**src/rtl/riscv_pkg.sv**
```systemverilog
// Shared decode definitions: opcode constants, skid-buffer state enum, decoded-entry struct.
// Latency: n/a (types and constants only).
// Backpressure: n/a.
package riscv_pkg;

    localparam logic [6:0] OP_R   = 7'b0110011;
    localparam logic [6:0] OP_I   = 7'b0010011;
    localparam logic [6:0] OP_L   = 7'b0000011;
    localparam logic [6:0] OP_S   = 7'b0100011;
    localparam logic [6:0] OP_B   = 7'b1100011;
    localparam logic [6:0] OP_J   = 7'b1101111;
    localparam logic [6:0] OP_JR  = 7'b1100111;
    localparam logic [6:0] OP_LUI = 7'b0110111;
    localparam logic [6:0] OP_AUI = 7'b0010111;

    // The entry carries the PC at the widest supported datapath; narrower
    // instances zero-extend on the way in and truncate on the way out.
    localparam int PC_W = 64;

    typedef enum logic [1:0] {
        EMPTY = 2'd0,
        ONE   = 2'd1,
        TWO   = 2'd2
    } buf_state_t;

    typedef struct packed {
        logic R;
        logic I;
        logic L;
        logic S;
        logic B;
        logic J;
        logic Jr;
        logic lui;
        logic aui;
        logic illegal;
    } type_flags_t;

    typedef struct packed {
        type_flags_t       flags;
        logic [4:0]        rd;
        logic [4:0]        rs1;
        logic [4:0]        rs2;
        logic [2:0]        func3;
        logic [6:0]        func7;
        logic [PC_W-1:0]   pc;
    } entry_t;

endpackage

```
**src/rtl/opcode_classify.sv**
```systemverilog
// Maps a 7-bit major opcode onto one-hot type flags, with illegal for anything unrecognised.
// Latency: purely combinational.
// Backpressure: none; no state.
module opcode_classify
    import riscv_pkg::*;
(
    input  logic [6:0] opcode,
    output logic [9:0] flags
);

    type_flags_t f;

    // Exactly one flag is raised for every opcode value, so the output is always one-hot.
    always_comb begin
        f = '0;
        case (opcode)
            OP_R:    f.R       = 1'b1;
            OP_I:    f.I       = 1'b1;
            OP_L:    f.L       = 1'b1;
            OP_S:    f.S       = 1'b1;
            OP_B:    f.B       = 1'b1;
            OP_J:    f.J       = 1'b1;
            OP_JR:   f.Jr      = 1'b1;
            OP_LUI:  f.lui     = 1'b1;
            OP_AUI:  f.aui     = 1'b1;
            default: f.illegal = 1'b1;
        endcase
    end

    assign flags = f;

endmodule

```
**src/rtl/inst_type_decode.sv**
```systemverilog
// Classifies incoming instructions and buffers the decoded entries in a 2-deep skid buffer.
// Latency: 1 cycle from accept to outValid when empty; full rate while outReady is high.
// Backpressure: instReady drops only when both registers are full, from registered state alone.
module inst_type_decode
    import riscv_pkg::*;
#(
    parameter int XLEN = 32
) (
    input  logic            clk,
    input  logic            rst,
    input  logic            instValid,
    output logic            instReady,
    input  logic [XLEN-1:0] inst,
    input  logic [XLEN-1:0] pcIn,
    input  logic            flush,
    output logic            outValid,
    input  logic            outReady,
    output logic            R,
    output logic            I,
    output logic            L,
    output logic            S,
    output logic            B,
    output logic            J,
    output logic            Jr,
    output logic            lui,
    output logic            aui,
    output logic            illegal,
    output logic [4:0]      rd,
    output logic [4:0]      rs1,
    output logic [4:0]      rs2,
    output logic [2:0]      func3,
    output logic [6:0]      func7,
    output logic [XLEN-1:0] pcOut
);

    buf_state_t  state_q;
    buf_state_t  state_d;
    entry_t      in_ent;
    entry_t      out_q;
    entry_t      skid_q;
    logic [9:0]  in_flags;
    logic        accept;
    logic        pop;
    logic        load_out;
    logic        load_skid;
    logic        move_skid;
    logic        unused_bits;

    opcode_classify u_classify (
        .opcode (inst[6:0]),
        .flags  (in_flags)
    );

    // Fields are taken verbatim for every opcode; consumers ignore what they do not need.
    assign in_ent.flags = in_flags;
    assign in_ent.rd    = inst[11:7];
    assign in_ent.rs1   = inst[19:15];
    assign in_ent.rs2   = inst[24:20];
    assign in_ent.func3 = inst[14:12];
    assign in_ent.func7 = inst[31:25];
    assign in_ent.pc    = PC_W'(pcIn);

    assign instReady = (state_q != TWO);
    assign outValid  = (state_q != EMPTY);

    // A flush cycle neither accepts nor consumes, so nothing offered alongside it survives.
    assign accept = instValid && instReady && !flush;
    assign pop    = outValid && outReady && !flush;

    // State register; reset outranks flush, which is folded into the next-state logic.
    always_ff @(posedge clk) begin
        if (rst) begin
            state_q <= EMPTY;
        end else begin
            state_q <= state_d;
        end
    end

    // Next state and register-load strobes.
    always_comb begin
        state_d   = state_q;
        load_out  = 1'b0;
        load_skid = 1'b0;
        move_skid = 1'b0;
        if (flush) begin
            state_d = EMPTY;
        end else begin
            case (state_q)
                EMPTY: begin
                    if (accept) begin
                        state_d  = ONE;
                        load_out = 1'b1;
                    end
                end
                ONE: begin
                    if (accept && pop) begin
                        load_out = 1'b1;
                    end else if (accept) begin
                        state_d   = TWO;
                        load_skid = 1'b1;
                    end else if (pop) begin
                        state_d = EMPTY;
                    end
                end
                TWO: begin
                    if (pop) begin
                        state_d   = ONE;
                        move_skid = 1'b1;
                    end
                end
                default: state_d = EMPTY;
            endcase
        end
    end

    // Entry storage: the output register only changes on load or skid promotion, so a stalled entry holds still.
    always_ff @(posedge clk) begin
        if (rst) begin
            out_q  <= '0;
            skid_q <= '0;
        end else begin
            if (load_out) begin
                out_q <= in_ent;
            end else if (move_skid) begin
                out_q <= skid_q;
            end
            if (load_skid) begin
                skid_q <= in_ent;
            end
        end
    end

    assign R       = out_q.flags.R;
    assign I       = out_q.flags.I;
    assign L       = out_q.flags.L;
    assign S       = out_q.flags.S;
    assign B       = out_q.flags.B;
    assign J       = out_q.flags.J;
    assign Jr      = out_q.flags.Jr;
    assign lui     = out_q.flags.lui;
    assign aui     = out_q.flags.aui;
    assign illegal = out_q.flags.illegal;
    assign rd      = out_q.rd;
    assign rs1     = out_q.rs1;
    assign rs2     = out_q.rs2;
    assign func3   = out_q.func3;
    assign func7   = out_q.func7;
    assign pcOut   = out_q.pc[XLEN-1:0];

    // Upper PC bits beyond XLEN and instruction bits beyond 32 are carried but never observed.
    assign unused_bits = ^{out_q.pc, inst};

endmodule
```
**config.mk**
```make
export PLATFORM = asap7
export DESIGN_NAME = inst_type_decode
export DESIGN_NICKNAME = d
export VERILOG_FILES = /design/src/rtl/riscv_pkg.sv /design/src/rtl/opcode_classify.sv /design/src/rtl/inst_type_decode.sv
export SDC_FILE = /design/constraint.sdc
export NUM_CORES = 1
export LEC_CHECK = 0
export BUFFER_PORTS_ARGS = -buffer_cell BUFx2_ASAP7_75t_R
export CORE_MARGIN = 1
export CORE_UTILIZATION = 55
export CORNER = WC
export CTS_CLUSTER_DIAMETER = 20
export DETAILED_ROUTE_END_ITERATION = 12
export GPL_TIMING_DRIVEN = 0
export MAX_ROUTING_LAYER = M5
export PLACE_DENSITY = 0.8
export RECOVER_POWER = 100
export SLEW_MARGIN = 25
export SYNTH_ARGS = -nofsm -noshare
export SYNTH_HDL_FRONTEND = slang
export SYNTH_SLANG_ARGS = --single-unit
```
**constraint.sdc**
```tcl
# times in ps, capacitances in fF
create_clock -name clk -period 430 [get_ports clk]
set_input_delay 43 -clock clk [delete_from_list [all_inputs] [get_ports clk]]
set_output_delay 43 -clock clk [all_outputs]
set_load 0.5 [all_outputs]
```
==> flow_metrics.env, run 1 <==
export IMPL_arrival_ps=543
export IMPL_ir_drop_mv=2.814
export IMPL_yosysSeqAreaShare_pct=40.84
export IMPL_die_y_um=15.29
export IMPL_place_ws_ps=-4.162
export IMPL_clk_latency_ps=123
export IMPL_grt_overflow=0
export IMPL_setup_viol=0
export IMPL_crit_path_max_fanout=7
export IMPL_cp_start_kind="flop"
export IMPL_layout_setup_ws_ps=1.471
export IMPL_top_usage_layer="M2"
export IMPL_syn_area_per_cell_um2=0.1225
export IMPL_min_delay_start="inst[6]"
export IMPL_p_leak_nw=1863
export IMPL_place_gp_congestion=0.6069
export IMPL_worstReg2RegStart="state_q[1]$_SDFFE_PP0P_"
export IMPL_power_density_mw_per_mm2=5914
export IMPL_max_slew_worst_pin_slew_ps=119.2
export IMPL_cp_startpoint="state_q[1]$_SDFFE_PP0P_"
export IMPL_io_pins=138
export IMPL_clkSlewWorstSetupHoldPaths_ps=23
export IMPL_grt_pass1_wl_um=3215
export IMPL_status="finished, final reports clean"
export IMPL_grt_setup_unrepaired="yes"
export IMPL_gr_usage_m2_pct=24.76
export IMPL_grt_max_degree=17
export IMPL_hold_viol_final=0
export IMPL_ys_flop_type="DFFHQNx1"
export IMPL_wl_per_cell_um=1.795
export IMPL_hold_path_class="in2reg"
export IMPL_post_route_min_period_ps=428.5
export IMPL_syn_inst=793
export IMPL_final_antenna_net_count=0
export IMPL_drcViolationCount=0
export IMPL_drive_above_1_share_pct=62.28
export IMPL_grt_pass1_vias=6910
export IMPL_cts_tree="done"
export IMPL_synth_distinct_cells=26
export IMPL_area_delta_synth_final_pct=25.25
export IMPL_critPathKind="reg2reg"
export IMPL_port_buffer_count=136
export IMPL_slew_violations=0
export IMPL_worstSetupEndpointType="flop"
export IMPL_holdWs_ps=8.436
export IMPL_worstReg2RegEnd="skid_q[0]$_SDFFE_PP0P_"
export IMPL_start_util_pct=56.63
export IMPL_r2r_slack_ps=1
export IMPL_finalWirelength_um=2028
export IMPL_cts_htree_levels=4
export IMPL_drtIter0Drc=151
export IMPL_fmax_mhz=2334
export IMPL_diodes=0
export IMPL_total_power_mw=0.7194
export IMPL_holdPathEnd="skid_q[96]$_SDFFE_PP0P_"
export IMPL_clockBufferDepth=2
export IMPL_ys_ff_latch=136
export IMPL_yosys_warnings=1
export IMPL_grt_util_m3_pct=20.87
export IMPL_wl_m4_um=208
export IMPL_num_rows=48
export IMPL_hpwl_um=1416
export IMPL_mappedNetlistNets=862
export IMPL_dr_total_vias=7385
export IMPL_critPathRequiredTime_ps=545
export IMPL_layout_nets=1090
export IMPL_cts_buffers=17
export IMPL_gr_usage_all_layers_pct=14.12
export IMPL_maxCapViolCount=0
export IMPL_post_route_period_util_pct=99.66
export IMPL_syn_area_um2=97.10
export IMPL_core_area_um2=171.5
export IMPL_use_m4_pct=3.813
export IMPL_clock_skew_ps=7.976
export IMPL_vias_per_cell=6.535
export IMPL_timing_slew_headroom_pct=62.76
export IMPL_cts_root_buf="BUFx4"
export IMPL_reg2reg_depth=8
export IMPL_fp_dieW_um=15.29
export IMPL_dr_pass1_iters=4
export IMPL_worstHoldPathCells=4
export IMPL_m2_length_um=792
export IMPL_async_flop_share_pct=0
export IMPL_wl_m3_um=936
export IMPL_clock_sinks=136
export IMPL_dieArea_um2=233.7
==> worst max-delay path, stage by stage (launching register included) <==
cell      delay, ps
DFFHQNx1         80
BUFx6f           35
NAND2x2          22
OR4x1            89
BUFx6f           47
BUFx6f           29
OR2x2            33
OA211x2          51
BUFx2            30
==> flip-flops by register name (all words and copies together) (netlist names), 2 cells and up <==
name and count:
func3 3, func7 7, pcOut 32, rd 5, rs1 5, rs2 5
skid_q 67, state_q 2
==> kinds of logic after synthesis <==
group	count (synthesis)	synth area share, %
and+or+nand+nor	229	21.32
buffers and inverters	222	14.05
AOI/OAI and AO/OA	206	23.78
DFF	136	40.84
==> stage by stage <==
stage               instances  setup TNS [ps]  util (%)  instance area [um2]
global placement         1025          -29.13     64.05                109.8
finish                   1130               0     70.94                121.6
CTS                      1125               0     70.42                120.7
floorplan                 793               0         -                97.10
global route             1130          -154.9     70.94                121.6
detailed placement       1025          -48.74     64.05                109.8
==> routing by layer <==
layer / up-vias / part of all wire [%]
M7: - / 0
M5: 0 / 4.5
M1: 3008 / -
M2: 3837 / 39
M4: 94 / 10
M3: 446 / 46
M6: 0 / 0
==> synth_stat cells (4+ instances only) <==
cell type    n  area, um2
NAND2x1    107      9.360
OA211x2    125      14.58
OR4x1        5     0.5103
INVx1      101      4.418
AND2x2      64      5.599
BUFx3       14      1.225
NOR2x1       6     0.5249
BUFx2      103      7.509
AND4x1       6     0.6124
OR5x1        4     0.4666
OA21x2      71      7.246
OR2x2       19      1.662
OR3x1        9     0.7873
DFFHQNx1   136      39.66
==> cell usage in the layout, fill, tap and decap left out, drive strengths merged, types with 2 or more instances in the layout <==
master | netlist | final
BUF | 121 | 356
DFFHQN | 136 | 136
OA211 | 125 | 125
NAND2 | 108 | 108
INV | 101 | 107
OA21 | 71 | 71
AND2 | 64 | 64
OR2 | 19 | 19
OR3 | 9 | 9
NOR2 | 8 | 8
AND4 | 6 | 6
OR4 | 5 | 5
OR5 | 4 | 4
AO21 | 3 | 3
AOI211 | 3 | 3
AND3 | 3 | 3
NOR3 | 2 | 2
AOI21 | 2 | 2
==> layout make-up <==
type                       count  area, um2
clock buffer                  26      5.424
clock inverter                 6     0.5103
buffer                       121      9.637
sequential                   136      39.66
multi-input combinational    435      43.80
timing repair buffer         209      15.38
tap                           96      2.799
fill                         907      49.83
inverter                     101      4.418
==> where the power goes <==
group,internal [mW],total (mW),switching [mW]
logic,0.0434,0.0769,0.0321
clock network,0.211,0.331,0.120
registers,0.308,0.311,0.00335
==> how the worst max path moves through the flow <==
stage                                          to  slack (ps)  cells past startpoint
final                      skid_q[0]$_SDFFE_PP0P_           1                      8
after global routing             lui$_SDFFE_PP0P_          -7                      8
after CTS                   pcOut[5]$_SDFFE_PP0P_           2                      7
after detailed placement  skid_q[66]$_SDFFE_PP0P_          -4                      8
after global placement    skid_q[24]$_SDFFE_PP0P_          -2                      8
after floorplan           skid_q[79]$_SDFFE_PP0P_          28                      8
==> repair_timing <==
item	CTS	global route
setup endpoints to repair	20	76
hold endpoints to repair	105	1
hold buffers	68	1
setup buffers	0	4
resized for setup	1	17
pin swaps	1	3
No activity file was read; power rests on OpenSTA's default activity.
==> run 2: changes to the inputs <==
--- a/config.mk
+++ b/config.mk
@@ -6,6 +6,7 @@
 export NUM_CORES = 1
 export LEC_CHECK = 0
 export BUFFER_PORTS_ARGS = -buffer_cell BUFx2_ASAP7_75t_R
+export CORE_ASPECT_RATIO = 0.9
 export CORE_MARGIN = 1
 export CORE_UTILIZATION = 55
 export CORNER = WC
==> flow_metrics.env, run 2 (synthesis gave the netlist of run 1 again) <==
export IMPL_grt_pass1_vias=6977
export IMPL_fp_dieW_um=16.01
export IMPL_setup_viol=0
export IMPL_wl_per_cell_um=1.857
export IMPL_critPathRequiredTime_ps=529
export IMPL_slew_violations=0
export IMPL_post_route_min_period_ps=423.4
export IMPL_cts_tree="done"
export IMPL_die_y_um=14.61
export IMPL_gr_usage_all_layers_pct=14.20
export IMPL_final_common_cell="BUFx2"
export IMPL_fill_cells=890
export IMPL_drtIter0Drc=133
export IMPL_layout_setup_ws_ps=6.593
export IMPL_max_slew_worst_pin_slew_ps=127.8
export IMPL_final_cell_mix="BUFx2, DFFHQNx1, OA211x2, NAND2x1, INVx1"
export IMPL_clockBufferDepth=2
export IMPL_clock_skew_ps=7.039
export IMPL_cts_htree_levels=4
export IMPL_io_pins=138
export IMPL_ir_drop_mv=3.308
export IMPL_clock_sinks=136
export IMPL_num_rows=46
export IMPL_status="finished, final reports clean"
export IMPL_place_ws_ps=-2.161
export IMPL_dieArea_um2=233.8
export IMPL_fmax_mhz=2362
export IMPL_hold_viol_final=0
export IMPL_port_buffer_count=136
export IMPL_hold_path_class="in2reg"
export IMPL_largest_register="skid_q"
export IMPL_fin_cells=1124
export IMPL_grt_pass1_wl_um=3303
export IMPL_clk_latency_ps=123
export IMPL_dp_cells=1021
export IMPL_diodes=0
export IMPL_largest_register_ffs=67
export IMPL_final_antenna_net_count=0
export IMPL_dr_total_vias=7461
export IMPL_vias_per_cell=6.638
export IMPL_maxCapViolCount=0
export IMPL_finalWirelength_um=2087
export IMPL_crit_path_max_fanout=10
export IMPL_placed_cell_area_um2=109.7
export IMPL_core_area_um2=173.0
export IMPL_cts_root_buf="BUFx4"
export IMPL_area_delta_synth_final_pct=25.64
export IMPL_clkSlewWorstSetupHoldPaths_ps=23
export IMPL_start_util_pct=56.12
export IMPL_arrival_ps=522
export IMPL_grt_setup_unrepaired="yes"
export IMPL_worstSetupEndpointType="flop"
export IMPL_cp_start_kind="flop"
export IMPL_grt_overflow=0
export IMPL_cts_buffers=17
export IMPL_tns_ps=0
export IMPL_grt_max_degree=17
export IMPL_final_area_um2=122.0
export IMPL_p_leak_nw=1869
export IMPL_hpwl_um=1431
export IMPL_power_density_mw_per_mm2=6265
export IMPL_layout_nets=1088
export IMPL_drive_above_1_share_pct=62.21
export IMPL_place_gp_congestion=0.5874
export IMPL_critPathKind="reg2reg"
export IMPL_timing_slew_headroom_pct=60.06
export IMPL_post_route_period_util_pct=98.47
export IMPL_dr_pass1_iters=4
export IMPL_drcViolationCount=0
[run 2: cell count changes in the layout (fill, tap and decap cells not counted), sizes merged]
cell,previous run,this run
BUF,356,357
INV,107,104
[run 2: final timing paths]
check	slack, ps	depth (start not counted)	end	from
hold reg to reg	85	1	skid_q[92]$_SDFFE_PP0P_	skid_q[92]$_SDFFE_PP0P_
setup reg to reg	7	7	skid_q[96]$_SDFFE_PP0P_	state_q[1]$_SDFFE_PP0P_
hold / removal	7	4	skid_q[92]$_SDFFE_PP0P_	inst[3]
setup / recovery	7	7	skid_q[96]$_SDFFE_PP0P_	state_q[1]$_SDFFE_PP0P_
[run 2: repair_timing]
action,in CTS,in global routing
hold endpoints to repair,104,0
resized for setup,1,7
endpoints found under the setup margin,20,64
setup buffers,0,2
hold buffers,69,0
pin swaps,1,1
[run 2: area by class of cell]
type                    instances  area [um2]  area share [%]
multi-input cells             435       43.80           35.90
flip-flops and latches        136       39.66           32.50
repair buffers                207       15.16           12.43
plain buffers                 121       9.462           7.756
clock buffers                  29       6.576           5.390
inverters                     101       4.418           3.621
well taps                      92       2.683           2.199
clock inverters                 3      0.2479          0.2032
[run 2: where the power goes]
group | internal [mW] | total [mW] | switching (mW)
logic | 0.0432 | 0.0770 | 0.0325
registers | 0.308 | 0.311 | 0.00330
clock network | 0.256 | 0.376 | 0.120
[run 2: worst max-delay path: stages (launching register included)]
cell	delay (ps)
DFFHQNx1	80
BUFx6f	35
NAND2x2	22
OR4x1	80
BUFx4f	54
OR5x1	75
OA21x2	35
NOR2x2	14
[run 2: per-layer routing]
layer,routed length (um),global-route usage [%]
M7,0,-
M6,0,-
M5,80,3.304
M4,185,3.715
M3,967,21.20
M2,853,25.10
[run 2: through the flow]
| stage | power, mW | hold slack, ps | utilization [%] |
|---|---|---|---|
| final | 0.7644 | 6.668 | 70.51 |
| after global routing | 0.7792 | 0.4586 | 70.51 |
| after CTS | 0.7656 | 4.629 | 70.26 |
| after detailed placement | 0.3892 | 84.93 | 63.40 |
| after global placement | 0.3889 | 83.94 | 63.40 |
| after floorplan | 0.3652 | 53.12 | - |
==> run 3: changes to the inputs <==
--- a/config.mk
+++ b/config.mk
@@ -5,18 +5,20 @@
 export SDC_FILE = /design/constraint.sdc
 export NUM_CORES = 1
 export LEC_CHECK = 0
-export BUFFER_PORTS_ARGS = -buffer_cell BUFx2_ASAP7_75t_R
 export CORE_ASPECT_RATIO = 0.9
 export CORE_MARGIN = 1
 export CORE_UTILIZATION = 55
 export CORNER = WC
 export CTS_CLUSTER_DIAMETER = 20
 export DETAILED_ROUTE_END_ITERATION = 12
+export DONT_BUFFER_PORTS = 1
 export GPL_TIMING_DRIVEN = 0
 export MAX_ROUTING_LAYER = M5
-export PLACE_DENSITY = 0.8
+export PLACE_DENSITY = 0.73
 export RECOVER_POWER = 100
 export SLEW_MARGIN = 25
 export SYNTH_ARGS = -nofsm -noshare
 export SYNTH_HDL_FRONTEND = slang
+export SYNTH_HIERARCHICAL = 1
+export SYNTH_MINIMUM_KEEP_SIZE = 0
 export SYNTH_SLANG_ARGS = --single-unit
==> flow_metrics.env, run 3 <==
export IMPL_area_delta_synth_final_pct=20.86
export IMPL_place_gp_congestion=0.6392
export IMPL_fmax_mhz=2423
export IMPL_grt_max_degree=17
export IMPL_maxCapViolCount=0
export IMPL_synth_top_area_share_pct=41.23
export IMPL_placed_cell_area_um2=98.87
export IMPL_post_route_period_util_pct=95.97
export IMPL_final_area_um2=116.2
export IMPL_arrival_ps=513
export IMPL_core_area_um2=172.4
export IMPL_synth_distinct_cells=25
export IMPL_clock_sinks=136
export IMPL_worstSetupEndpointType="flop"
export IMPL_syn_area_um2=96.18
export IMPL_status="finished, final reports clean"
export IMPL_wl_m3_um=958
export IMPL_cts_tree="done"
export IMPL_grt_pass1_wl_um=3148
export IMPL_num_rows=46
export IMPL_start_util_pct=55.80
export IMPL_critPathRequiredTime_ps=530
export IMPL_port_buffer_count=0
export IMPL_fill_cells=831
export IMPL_cts_root_buf="BUFx4"
export IMPL_worstReg2RegStart="state_q[0]$_SDFFE_PP0P_"
export IMPL_synth_area_leaders="DFFHQNx1, NAND2x1, BUFx3"
export IMPL_synthTopCellsByCount="NAND2x1, DFFHQNx1, BUFx3"
export IMPL_dr_total_vias=6964
export IMPL_largest_register_ffs=67
export IMPL_max_stage_delay_ps=90
export IMPL_grt_overflow=0
export IMPL_min_delay_start="outReady"
export IMPL_drtIter0Drc=212
export IMPL_layout_area_seq_um2=39.66
export IMPL_crit_path_max_fanout=10
export IMPL_syn_area_per_cell_um2=0.1249
export IMPL_reg2reg_depth=8
export IMPL_yosysTopAreaCell="DFFHQNx1"
export IMPL_setup_viol=0
export IMPL_path_cells="INVx1 > OR4x1 > BUFx6f > BUFx6f > NAND2x1 > AO32x1 > BUFx2 > BUFx2"
export IMPL_wl_per_cell_um=1.845
export IMPL_dr_pass1_iters=4
export IMPL_cts_buffers=17
export IMPL_mappedNetlistNets=839
export IMPL_worstReg2RegEnd="rs1[1]$_SDFFE_PP0P_"
export IMPL_clkSlewWorstSetupHoldPaths_ps=22
export IMPL_p_leak_nw=1717
export IMPL_diodes=0
export IMPL_dp_cells=862
export IMPL_layout_nets=1029
export IMPL_finalWirelength_um=1963
export IMPL_slew_violations=0
export IMPL_final_cell_mix="BUFx2, NAND2x1, DFFHQNx1, INVx1"
export IMPL_clk_latency_ps=122
export IMPL_drcViolationCount=0
export IMPL_clockBufferDepth=2
export IMPL_power_density_mw_per_mm2=6175
export IMPL_syn_inst=770
export IMPL_critPathKind="reg2reg"
export IMPL_holdPathEnd="state_q[0]$_SDFFE_PP0P_"
export IMPL_multi_input_area_um2=37.05
export IMPL_max_slew_worst_pin_slew_ps=93.83
export IMPL_post_route_min_period_ps=412.7
export IMPL_yosys_warnings=33
export IMPL_final_antenna_net_count=0
export IMPL_hpwl_um=1341
export IMPL_fin_cells=1064
export IMPL_hold_viol_final=0
export IMPL_yosysSeqAreaShare_pct=41.23
export IMPL_r2r_slack_ps=17
export IMPL_ir_drop_mv=3.388
export IMPL_async_flop_share_pct=0
export IMPL_grt_pass1_vias=6863
export IMPL_clock_skew_ps=7.386
export IMPL_cp_start_kind="flop"
export IMPL_yosysMostFrequentCell="NAND2x1"
export IMPL_gr_usage_all_layers_pct=13.64
export IMPL_dieArea_um2=231.8
export IMPL_total_power_mw=0.7179
export IMPL_timing_slew_headroom_pct=70.68
export IMPL_crit_slowest_cell="DFFHQNx1"
export IMPL_final_common_cell="BUFx2"
export IMPL_cts_htree_levels=4
export IMPL_ys_ff_latch=136
export IMPL_die_y_um=14.55
export IMPL_drive_above_1_share_pct=47.84
export IMPL_hold_path_class="in2reg"
export IMPL_vias_per_cell=6.545
export IMPL_ys_flop_type="DFFHQNx1"
export IMPL_grt_setup_unrepaired="no"
export IMPL_m2_length_um=757
export IMPL_io_pins=138
export IMPL_fp_dieW_um=15.94
export IMPL_wl_m4_um=169
export IMPL_worstHoldPathCells=5
export IMPL_largest_register="skid_q"
## run 3: layer usage
metal / track usage [%] / share of wire [%] / vias up
M1: - / - / 2807
M2: 23.31 / 39 / 3652
M3: 21.33 / 49 / 411
M4: 3.220 / 8.6 / 94
M5: 3.211 / 3.9 / 0
M6: - / 0 / 0
M7: - / 0 / -
## run 3: power breakdown
group | internal [mW] | switching, mW | total [mW] | leakage (nW)
clock network | 0.216 | 0.120 | 0.336 | 123
registers | 0.309 | 0.00668 | 0.316 | 351
logic | 0.0383 | 0.0265 | 0.0660 | 1240
## run 3: logic make-up after synthesis
kind of cell	count (synthesis)	synth area share [%]
compound gates	140	17.13
simple gates	232	21.39
flops	136	41.23
buf+inv	262	20.25
## run 3: layout make-up
class	count	area share (%)
tap	92	2.308
clock inverter	5	0.4014
timing repair buffer	171	10.74
multi-input combinational	372	31.87
clock buffer	26	4.779
buffer	185	12.88
sequential	136	34.12
inverter	77	2.910
## run 3: critical path: cells and delay by family, from the launching register on
kind	cells	cell delay [ps]
compound gates	1	39
buf+inv	5	166
flops	1	90
simple gates	2	92
## run 3: how the worst max path moves through the flow
| stage | startpoint | to | depth (start not counted) |
|---|---|---|---|
| 2_1_floorplan | state_q[0]$_SDFFE_PP0P_ | B$_SDFFE_PP0P_ | 6 |
| 3_3_place_gp | state_q[0]$_SDFFE_PP0P_ | I$_SDFFE_PP0P_ | 6 |
| 3_5_place_dp | state_q[0]$_SDFFE_PP0P_ | I$_SDFFE_PP0P_ | 6 |
| 4_1_cts | state_q[0]$_SDFFE_PP0P_ | pcOut[27]$_SDFFE_PP0P_ | 8 |
| 5_1_grt | state_q[1]$_SDFFE_PP0P_ | rs2[4]$_SDFFE_PP0P_ | 8 |
| 6_report | state_q[0]$_SDFFE_PP0P_ | rs1[1]$_SDFFE_PP0P_ | 8 |
## run 3: stage by stage
step / hold slack [ps] / setup TNS, ps / util (%) / setup slack [ps]
2_1_floorplan: 36.00 / 0 / - / 45.46
3_3_place_gp: 37.69 / -157.5 / 57.36 / -9.896
3_5_place_dp: 37.56 / -296.8 / 57.36 / -12.85
4_1_cts: 0.02365 / 0 / 67.79 / 8.279
5_1_grt: 1.902 / 0 / 67.44 / 7.404
6_report: 6.775 / 0 / 67.44 / 17.34
## run 3: timing repair
| action | CTS | global route |
|---|---|---|
| setup buffers | 1 | 1 |
| hold buffers | 163 | 6 |
| hold endpoints to repair | 128 | 7 |
| endpoints found under the setup margin | 30 | 46 |
| gates resized for setup | 0 | 1 |
| pin swaps | 0 | 1 |
